$ cat config.mk
export PLATFORM = asap7
export DESIGN_NAME = store_buffer
export DESIGN_NICKNAME = d
export VERILOG_FILES = /design/src/rtl/store_buffer.sv
export SDC_FILE = /design/constraint.sdc
export NUM_CORES = 1
export LEC_CHECK = 0
export ABC_AREA = 1
export BUFFER_PORTS_ARGS = -buffer_cell BUFx4_ASAP7_75t_R
export CAP_MARGIN = 20
export CORE_AREA = 0.5 0.5 35.9 36.1
export CORNER = WC
export CTS_CLUSTER_SIZE = 16
export DETAILED_ROUTE_END_ITERATION = 10
export DIE_AREA = 0 0 36.4 36.6
export PLACE_DENSITY = 0.61
export SLEW_MARGIN = 20
export SYNTH_ARGS = -nofsm -noshare
export SYNTH_HDL_FRONTEND = slang
export SYNTH_SLANG_ARGS = --single-unit
$ cat constraint.sdc
# times in ps, capacitances in fF
create_clock -name clk -period 1075 [get_ports clk]
set_input_delay 268.75 -clock clk [delete_from_list [all_inputs] [get_ports clk]]
set_output_delay 268.75 -clock clk [all_outputs]
set_load 10 [all_outputs]
$ cat src/rtl/store_buffer.sv
// store_buffer
//   Write-side buffer between the processor's memory stage and data memory.
//   Stores are queued in a circular FIFO and drained to memory over a
//   valid/ready channel; loads that hit a pending store get the youngest
//   matching data, so the processor always sees coherent read data.
//
// Ports
//   clk, reset        clock; synchronous active-low reset
//   cpu_memwrite      store request (held by the processor while cpu_stall=1)
//   cpu_memread       load request
//   cpu_addr          byte address for loads and stores
//   cpu_wdata         store data
//   cpu_readdata      load data (forwarded or from memory)
//   cpu_stall         store not accepted this cycle
//   mem_wvalid/ready  write channel handshake to memory
//   mem_waddr/wdata   head entry address/data
//   mem_raddr         load address to memory (mirrors cpu_addr)
//   mem_rdata         combinational memory read data
//   count, empty      occupancy
//
// Write channel handshake: mem_wvalid is high whenever the buffer holds an
// entry; mem_waddr/mem_wdata show the head entry and only change after a
// transfer. A transfer (deq) happens on any rising edge where mem_wvalid and
// mem_wready are both high; mem_wvalid never depends on mem_wready.
module store_buffer #(
    parameter int DEPTH = 4,
    parameter int AW    = 32,
    parameter int DW    = 32
) (
    input  logic                       clk,
    input  logic                       reset,
    input  logic                       cpu_memwrite,
    input  logic                       cpu_memread,
    input  logic [AW-1:0]              cpu_addr,
    input  logic [DW-1:0]              cpu_wdata,
    output logic [DW-1:0]              cpu_readdata,
    output logic                       cpu_stall,
    output logic                       mem_wvalid,
    input  logic                       mem_wready,
    output logic [AW-1:0]              mem_waddr,
    output logic [DW-1:0]              mem_wdata,
    output logic [AW-1:0]              mem_raddr,
    input  logic [DW-1:0]              mem_rdata,
    output logic [$clog2(DEPTH+1)-1:0] count,
    output logic                       empty
);

    localparam int PW = $clog2(DEPTH);
    localparam int CW = $clog2(DEPTH + 1);

    logic [AW-1:0] addr_q [DEPTH];
    logic [DW-1:0] data_q [DEPTH];
    logic [PW-1:0] head;
    logic [PW-1:0] tail;
    logic [CW-1:0] count_q;

    logic          full;
    logic          deq;
    logic          enq;
    logic          fwd_hit;
    logic [DW-1:0] fwd_data;
    logic [PW-1:0] idx;

    assign full       = (count_q == CW'(DEPTH));
    assign empty      = (count_q == '0);
    assign count      = count_q;
    assign mem_wvalid = !empty;
    assign mem_waddr  = addr_q[head];
    assign mem_wdata  = data_q[head];
    assign mem_raddr  = cpu_addr;

    // A full buffer can still take a store in the cycle the head drains.
    assign deq       = mem_wvalid & mem_wready;
    assign enq       = cpu_memwrite & (!full | deq);
    assign cpu_stall = cpu_memwrite & full & !deq;

    // Pointers and occupancy. Entries beyond count are invalid, so clearing
    // count on reset discards every pending store, including one that is
    // mid-handshake.
    always_ff @(posedge clk) begin
        if (!reset) begin
            head    <= '0;
            tail    <= '0;
            count_q <= '0;
        end else begin
            if (deq) head <= head + PW'(1);
            if (enq) tail <= tail + PW'(1);
            case ({enq, deq})
                2'b10:   count_q <= count_q + CW'(1);
                2'b01:   count_q <= count_q - CW'(1);
                default: count_q <= count_q;
            endcase
        end
    end

    // Entry payload needs no reset; validity comes from count.
    always_ff @(posedge clk) begin
        if (reset && enq) begin
            addr_q[tail] <= cpu_addr;
            data_q[tail] <= cpu_wdata;
        end
    end

    // Walk entries oldest to youngest so the last match (closest to tail)
    // wins. The head entry counts even if it is draining this cycle.
    always_comb begin
        fwd_hit  = 1'b0;
        fwd_data = '0;
        idx      = '0;
        for (int k = 0; k < DEPTH; k++) begin
            idx = head + PW'(k);
            if ((CW'(k) < count_q) && (addr_q[idx][AW-1:2] == cpu_addr[AW-1:2])) begin
                fwd_hit  = 1'b1;
                fwd_data = data_q[idx];
            end
        end
    end

    always_comb begin
        cpu_readdata = mem_rdata;
        if (cpu_memread && cpu_memwrite) begin
            cpu_readdata = '0;
        end else if (cpu_memread && fwd_hit) begin
            cpu_readdata = fwd_data;
        end
    end

endmodule

==> metrics.yaml, run 1 <==
status: "complete, but fails checks"
violations: "negative setup slack"
top_layer: "M6"
cts.clk_slew.worst_paths_ps: 23
core-area_um2: 1250
die_width_um: 36.4
clock.fmax_ghz: 0.839
syn_inst: 4277
synth-simple-area-share_pct: 40.7
syn_avg_cell_area_um2: 0.102
ios: 235
grt_pass1_vias: 31345
synth.net_count: 4378
max_slew.worst_pin.slew_ps: 251
vias: 36629
synthDistinctLibCells: 27
synth_comb_area_leader: "simple AND/OR/NAND/NOR gates"
grt_max_degree: 73
period_share_pct: 111
m2Wirelength_mm: 5.02
drc: 0
grt_pass1_wl_mm: 18.7
yosys.area.top_type_share_pct: 21.7
final_common_cell: "NOR2x1"
area_delta_synth_final_pct: 14.4
cap_violations: 0
min_path_type: "flop to flop"
yosysWarnings: 1
slew_violations: 0
endpoint_kind: "primary output"
tritoncts: "built"
ys_top_cells_by_area: "NOR2x1, DFFHQNx1, NAND2x1"
cts-root-buf: "BUFx8"
route.m3.wl_mm: 6.34
cts_buffers: 20
max_stage_delay_ps: 112
dp.cells: 4889
htreeDepth: 1
period_minus_slack_ps: 1192
seq_area_frac_synth_pct: 17.7
worstPathCellList: "BUFx12f > XOR2x2 > BUFx6f > BUFx12f > BUFx3 > NAND2x1 > AOI21x1 > BUFx3 > AOI21x1 > NAND2x1 > NOR2x1 > NAND2x1 > NOR2x1 > NAND2x2 > BUFx6f > OAI21x1 > OAI21x1 > NAND2x1 > AOI21x1 > BUFx6f"
finalNonFillerCells: 4959
drive_gt1_share_pct: 21.4
worstPathArrival_ps: 923
via_per_inst: 7.39
routed-wl-m4_mm: 1.38
leakagePower_nw: 6010
io_buffers: 234
power_mw: 1.85
start_util_pct: 34.9
final_nets: 4723
dpl_cell_area_um2: 479
finalSetupViolCount: 32
final_cell_mix: "NOR2x1, NAND2x1, AO21x1"
power.density_nw_per_um2: 3700
drt_iter0_drc: 717
vdd_drop_max_mv: 1.34
slew_headroom_pct: 21.7
fin_skew_ps: 9.64
finalHoldViolCount: 0
finalWirelength_mm: 13.0
cts.sinks: 265
synth-seq-cells: 265
slowest_stage: "DFFHQNx3"
clkLatencyLatePin_ps: 130
reg2reg_depth: 7
final_core_util_pct: 39.9
synth_compound_area_share_pct: 30.5
synthAdderAreaFrac_pct: 0
start_kind: "flop"
hold_path_depth: 2
netlist_area_um2: 436
hpwl_mm: 9.93
synth_top_area_cell: "NOR2x1"
dr.pass1.iters: 4
core.rowCount: 131
synthXorXnorAreaFrac_pct: 0.773
path_max_fanout: 6
ctsLongestPathBuffers: 3
cp.required_ps: 806
ant_nets: 0
wl_per_cell_um: 2.61
final.setup.worst_slack_ps: -117
die_area_um2: 1330
gr-total-overflow: 0
track_usage_pct: 11.3
design_area_um2: 498
gp_congestion: 0.639
crit_type: "flop to primary output"
die_h_um: 36.6
insertedDiodeCount: 0
critPathMostFrequentCell: "NAND2x1"
rsz0062_at_grt: "yes"
==> critical path: cells and delay by family, from the launching register on <==
kind | cells | cell delay (ps)
simple gates | 7 | 191
flops | 1 | 112
buf+inv | 7 | 270
compound gates | 5 | 131
xor+xnor | 1 | 70
==> synthesized netlist by cell type <==
cell type,instances
AOI21x1,260
BUFx6f,4
NOR3x1,15
OAI22x1,4
OR4x1,1
NOR2x1,1083
NAND2x1,651
OAI21x1,388
XOR2x2,21
OR2x2,13
DFFHQNx1,265
NAND3x1,38
OA21x2,81
INVx2,5
AO21x1,451
AND2x2,112
BUFx4,4
AO22x1,32
NAND2x2,2
OR3x1,1
BUFx3,55
INVx1,417
AND3x1,62
BUFx2,269
BUFx4f,8
AO221x1,32
AND4x1,3
==> final cells by class <==
cell class                      count  area, µm²
Fill cell                        6553        751
Tap cell                          328       9.56
Inverter                          422       19.3
Sequential cell                   265       77.4
Timing Repair inverter              2      0.233
Timing Repair Buffer              661       69.3
Clock buffer                       31       7.12
Multi-Input combinational cell   3250        315
==> layer usage <==
metal	vias to the layer above	GRT usage [%]
M3	2172	23.2
M1	14237	-
M7	-	0
M6	0	0
M2	20022	28.0
M4	194	2.16
M5	4	1.19
==> registers in the layout, indices dropped and copies added, names as in the netlist, named ones only <==
| signal | count |
|---|---|
| addr_q | 128 |
| count | 3 |
| data_q | 128 |
| head | 2 |
| tail | 2 |
==> stage by stage <==
stage	setup TNS (ps)	setup WS [ps]	hold slack, ps
CTS	-3648	-119	97.3
global route	-4360	-142	101
finish	-3492	-117	97.2
floorplan	0	0.623	94.0
detailed placement	-603	-33.7	96.4
global placement	-576	-33.9	96.9
==> where the power goes <==
group	switching, mW	total [mW]	internal, mW
logic	0.707	1.21	0.493
registers	0.0965	0.446	0.348
clock network	0.0894	0.195	0.105
==> kinds of logic after synthesis <==
group / count (synthesis)
AOI/OAI and AO/OA: 1248
xor gates and xnor gates: 21
buffers and inverters: 762
DFF: 265
and+or+nand+nor: 1981
==> worst paths after layout <==
check,slack [ps],startpoint,to
setup / recovery,-117,head[0],cpu_readdata[31]
hold / removal,97,addr_q[3][1],addr_q[3][1]
setup reg to reg,474,count[2],data_q[1][10]
hold reg to reg,97,addr_q[3][1],addr_q[3][1]
==> what timing repair did <==
item / 4_1_cts / 5_1_grt
pin swaps: 5 / 57
setup endpoints to repair: 32 / 36
resized for setup: 66 / 141
gates cloned: 7 / 9
setup buffers: 4 / 16
hold buffers: 0 / 0
Note: power is estimated with default switching activity, not from simulation.
==> inputs of run 2 (changes only) <==
- ABC_AREA: 1 -> 0
- CORE_AREA: 0.5 0.5 35.9 36.1 -> 0.5 0.5 27.3 27.5
- DIE_AREA: 0 0 36.4 36.6 -> 0 0 27.8 28
- PLACE_DENSITY: 0.61 -> 0.73
==> metrics.yaml, run 2 <==
status: "complete, but fails checks"
violations: "negative setup slack"
synth_common_cells: "AO21x1, NOR2x1, BUFx2"
track_usage_pct: 13.5
syn_avg_cell_area_um2: 0.110
reg2reg_depth: 8
worstPathArrival_ps: 974
min_path_type: "flop to flop"
cts.clk_slew.worst_paths_ps: 20
period_share_pct: 116
vdd_drop_max_mv: 1.47
period_minus_slack_ps: 1243
design_area_um2: 369
ant_nets: 0
gr-total-overflow: 0
area_delta_synth_final_pct: 15.1
clock.fmax_ghz: 0.804
cap_violations: 0
slew_headroom_pct: 15.9
swShare_pct: 39.0
rsz0062_at_grt: "yes"
power.density_nw_per_um2: 3880
m2Wirelength_mm: 3.15
ctsLongestPathBuffers: 3
final_common_cell: "AO21x1"
netlist_area_um2: 321
gp_congestion: 0.663
grt_max_degree: 97
cts_buffers: 20
cts_hold_buf: 0
insertedDiodeCount: 0
route.m3.wl_mm: 4.53
synth-seq-cells: 265
comb_power_share_pct: 54.6
finalHoldViolCount: 0
finalWirelength_mm: 9.15
leakagePower_nw: 4710
max_slew.worst_pin.slew_ps: 269
ys_top_cells_by_area: "DFFHQNx1, AO21x1, NOR2x1"
synthMostInstantiatedCell: "AO21x1"
start_kind: "flop"
crit_type: "flop to primary output"
start_util_pct: 44.9
yosysWarnings: 1
finalSetupViolCount: 32
seq_area_frac_synth_pct: 24.1
slew_violations: 0
final_cell_mix: "AO21x1, NOR2x1, DFFHQNx1"
synth.net_count: 3020
cp.required_ps: 806
dpl_cell_area_um2: 356
tritoncts: "built"
async_flop_share_pct: 0
htreeDepth: 1
seq_power_share_pct: 32.1
syn_inst: 2919
die_h_um: 28
path_max_fanout: 6
p_clk_share_pct: 13.3
ys.flop_type: "DFFHQNx1"
hpwl_mm: 6.80
fill_cells: 3704
grt_pass1_vias: 24367
wl_per_cell_um: 2.66
drive_gt1_share_pct: 38.2
synthDistinctLibCells: 39
drc: 0
routed-wl-m4_mm: 1.17
internal_power_uw: 870
endpoint_kind: "primary output"
drt_iter0_drc: 673
vias: 27483
grt_pass1_wl_mm: 13.5
die_width_um: 27.8
switchingPower_uw: 558
whs_ps: 107
core.rowCount: 99
fin_skew_ps: 10.1
yosys.area.top_type_share_pct: 24.1
final.setup.worst_slack_ps: -168
via_per_inst: 7.99
hold_path_depth: 2
synth_top_area_cell: "DFFHQNx1"
cts-root-buf: "BUFx8"
io_buffers: 234
cts.sinks: 265
dr.pass1.iters: 6
final_nets: 3286
core-area_um2: 714
ios: 235
die_area_um2: 778
clkLatencyLatePin_ps: 130
## run 2: area by class of cell
| type | instances | area, µm² | share of cell area, % |
|---|---|---|---|
| clock buffers | 26 | 6.82 | 1.85 |
| clock inverters | 1 | 0.379 | 0.103 |
| inverters | 183 | 8.40 | 2.28 |
| multi-input cells | 2166 | 213 | 57.8 |
| flip-flops and latches | 265 | 77.4 | 21.0 |
| well taps | 248 | 7.23 | 1.96 |
| repair buffers | 548 | 55.4 | 15.0 |
| repair inverters | 1 | 0.117 | 0.0316 |
## run 2: metrics by stage
step / instances / utilization, % / setup WS, ps / power [mW] / setup TNS [ps]
2_1_floorplan: 2919 / - / -25.6 / 1.07 / -706
3_5_place_dp: 3390 / 49.8 / -131 / 1.23 / -3984
4_1_cts: 3430 / 51.3 / -173 / 1.42 / -5300
6_report: 3438 / 51.7 / -168 / 1.43 / -5183
5_1_grt: 3438 / 51.7 / -180 / 1.47 / -5559
3_3_place_gp: 3390 / 49.8 / -125 / 1.22 / -3856
## run 2: per-layer routing
| metal | up-vias | GRT usage [%] | share of wire, % |
|---|---|---|---|
| M1 | 10449 | - | - |
| M2 | 14790 | 30.8 | 34 |
| M3 | 2002 | 28.5 | 49 |
| M4 | 238 | 3.48 | 13 |
| M5 | 4 | 2.69 | 3.3 |
| M6 | 0 | 0 | 0.044 |
| M7 | - | 0 | 0 |
## run 2: critical path, cell delays in order (launching register included)
cell and delay [ps]:
DFFHQNx3 123, BUFx6f 46, BUFx12f 30, AND2x4 26
AO21x1 42, AO22x2 47, OR4x1 69, OR5x1 76
OR5x1 75, OA33x2 71, AND5x2 54, BUFx6f 37
AO221x1 46, AO32x1 53, BUFx6f 38
## run 2: logic make-up (layout without fill, tap and decap cells)
group                     count (synthesis)  count (layout)  synth area share, %
xor gates and xnor gates                 77              77                 3.85
buffers and inverters                   488             759                 9.68
and+or+nand+nor                         984             984                 27.5
DFF                                     265             265                 24.1
AOI/OAI and AO/OA                      1105            1105                 34.9
## run 2: repair_timing
| item | 4_1_cts | 5_1_grt |
|---|---|---|
| setup buffers | 9 | 2 |
| endpoints found under the setup margin | 32 | 32 |
| gates cloned | 4 | 2 |
| pin swaps | 22 | 6 |
| gates resized for setup | 88 | 28 |
## run 2: power groups by stage
stage / clock (mW) / combinational (mW) / sequential [mW]
2_1_floorplan: 0 / 0.622 / 0.452
3_3_place_gp: 0 / 0.755 / 0.463
3_5_place_dp: 0 / 0.762 / 0.465
4_1_cts: 0.192 / 0.772 / 0.459
5_1_grt: 0.199 / 0.807 / 0.466
6_report: 0.191 / 0.781 / 0.460
## run 2: final timing paths
check | start | endpoint | slack [ps]
worst min register to register | addr_q[3][0] | addr_q[3][0] | 107
worst max-delay path | head[0] | cpu_readdata[30] | -168
worst min-delay path | addr_q[3][0] | addr_q[3][0] | 107
worst max register to register | count[0] | data_q[0][6] | 421
==> inputs of run 3 (changes only) <==
- CELL_PAD_IN_SITES_DETAIL_PLACEMENT: default -> 0
- CELL_PAD_IN_SITES_GLOBAL_PLACEMENT: default -> 1
- CORE_AREA: 0.5 0.5 27.3 27.5 -> 0.5 0.5 28.3 28.5
- DIE_AREA: 0 0 27.8 28 -> 0 0 28.8 29
- PLACE_DENSITY: 0.73 -> 0.84
==> metrics.yaml, run 3 (same netlist as run 2, synthesis figures left out) <==
violations: "negative setup slack"
io_buffers: 234
cts_buffers: 20
rsz0062_at_grt: "yes"
slew_headroom_pct: 10.6
cap_violations: 0
drc: 0
start_kind: "flop"
cts.sinks: 265
worstPathArrival_ps: 973
vdd_drop_max_mv: 1.51
gr-total-overflow: 0
clkLatencyLatePin_ps: 128
dp_slack_ps: -127
htreeDepth: 1
endpoint_kind: "primary output"
multiInputGateArea_um2: 213
core.rowCount: 103
wl_per_cell_um: 2.70
finalNonFillerCells: 3437
start_util_pct: 41.6
cts.clk_slew.worst_paths_ps: 20
path_max_fanout: 15
slew_violations: 0
finalWirelength_mm: 9.27
cts-root-buf: "BUFx8"
hpwl_mm: 6.96
finalSetupViolCount: 32
crit_type: "flop to primary output"
m2Wirelength_mm: 3.37
dp.cells: 3396
fin_skew_ps: 11.1
grt_max_degree: 91
max_slew.worst_pin.slew_ps: 286
gp_congestion: 0.673
period_minus_slack_ps: 1242
grt_pass1_wl_mm: 13.7
dr.pass1.iters: 4
routed-wl-m4_mm: 1.15
power.density_nw_per_um2: 3900
tritoncts: "built"
insertedDiodeCount: 0
leakagePower_nw: 4670
core-area_um2: 772
fill_cells: 4047
power_mw: 1.43
die_width_um: 28.8
ant_nets: 0
period_share_pct: 116
track_usage_pct: 13.0
final_common_cell: "AO21x1"
drt_iter0_drc: 600
area_delta_synth_final_pct: 14.7
seq_area_um2: 77.4
die_h_um: 29
status: "complete, but fails checks"
vias: 27302
clock.fmax_ghz: 0.805
final_nets: 3272
finalHoldViolCount: 0
final.setup.worst_slack_ps: -167
ios: 235
ctsLongestPathBuffers: 3
cts_hold_buf: 0
whs_ps: 106
cp.required_ps: 806
die_area_um2: 835
via_per_inst: 7.94
grt_pass1_vias: 24166
route.m3.wl_mm: 4.50
drive_gt1_share_pct: 37.9
min_path_type: "flop to flop"
final_cell_mix: "AO21x1, NOR2x1, DFFHQNx1"
run 3: timing repair:
item / CTS / global route
cloned: 7 / 0
setup buffers: 2 / 0
pin swaps: 9 / 0
gates resized for setup: 117 / 8
endpoints found under the setup margin: 32 / 53
run 3: worst paths after layout:
path	start	end	slack, ps	cells after the start
max	head[0]	cpu_readdata[23]	-167	15
min	addr_q[2][1]	addr_q[2][1]	106	2
max reg2reg	count[1]	data_q[1][8]	504	8
min reg2reg	addr_q[2][1]	addr_q[2][1]	106	2
run 3: routing by layer:
layer / share of wire, % / vias up / track usage, %
M1: - / 10423 / -
M2: 36 / 14835 / 30.1
M3: 49 / 1849 / 27.0
M4: 12 / 195 / 3.23
M5: 2.6 / 0 / 2.36
M6: 0 / 0 / 0
M7: 0 / - / 0
run 3: final cells by class:
| type | instances | area share [%] |
|---|---|---|
| Multi-Input combinational cell | 2166 | 58.0 |
| Sequential cell | 265 | 21.0 |
| Timing Repair Buffer | 535 | 14.8 |
| Inverter | 183 | 2.28 |
| Tap cell | 258 | 2.04 |
| Clock buffer | 29 | 1.88 |
| Clock inverter | 1 | 0.0198 |
run 3: power by group:
| part | total [mW] | internal [mW] | leakage [nW] | switching, mW |
|---|---|---|---|---|
| clock network | 0.188 | 0.104 | 147 | 0.0841 |
| logic | 0.788 | 0.404 | 3690 | 0.381 |
| registers | 0.458 | 0.362 | 831 | 0.0952 |
| total | 1.43 | 0.869 | 4670 | 0.560 |
run 3: metrics by stage:
stage               TNS [ps]  utilization, %  area, µm²
finish                 -5129            47.7        368
global route           -5633            47.7        368
CTS                    -4684            47.6        367
global placement       -3898            46.1        356
detailed placement     -3918            46.1        356
floorplan               -706               -        322
run 3: worst max-delay path, stage by stage, from the launching register on:
cell and delay [ps]:
DFFHQNx3 111, BUFx12f 42, BUFx12f 35, INVx13 19
BUFx12f 31, AO21x1 39, OAI22x1 28, OR5x1 81
OR4x1 56, OR5x1 74, OA33x2 75, AND5x2 61
BUFx6f 43, AO221x1 49, AO22x2 42, BUFx6f 35
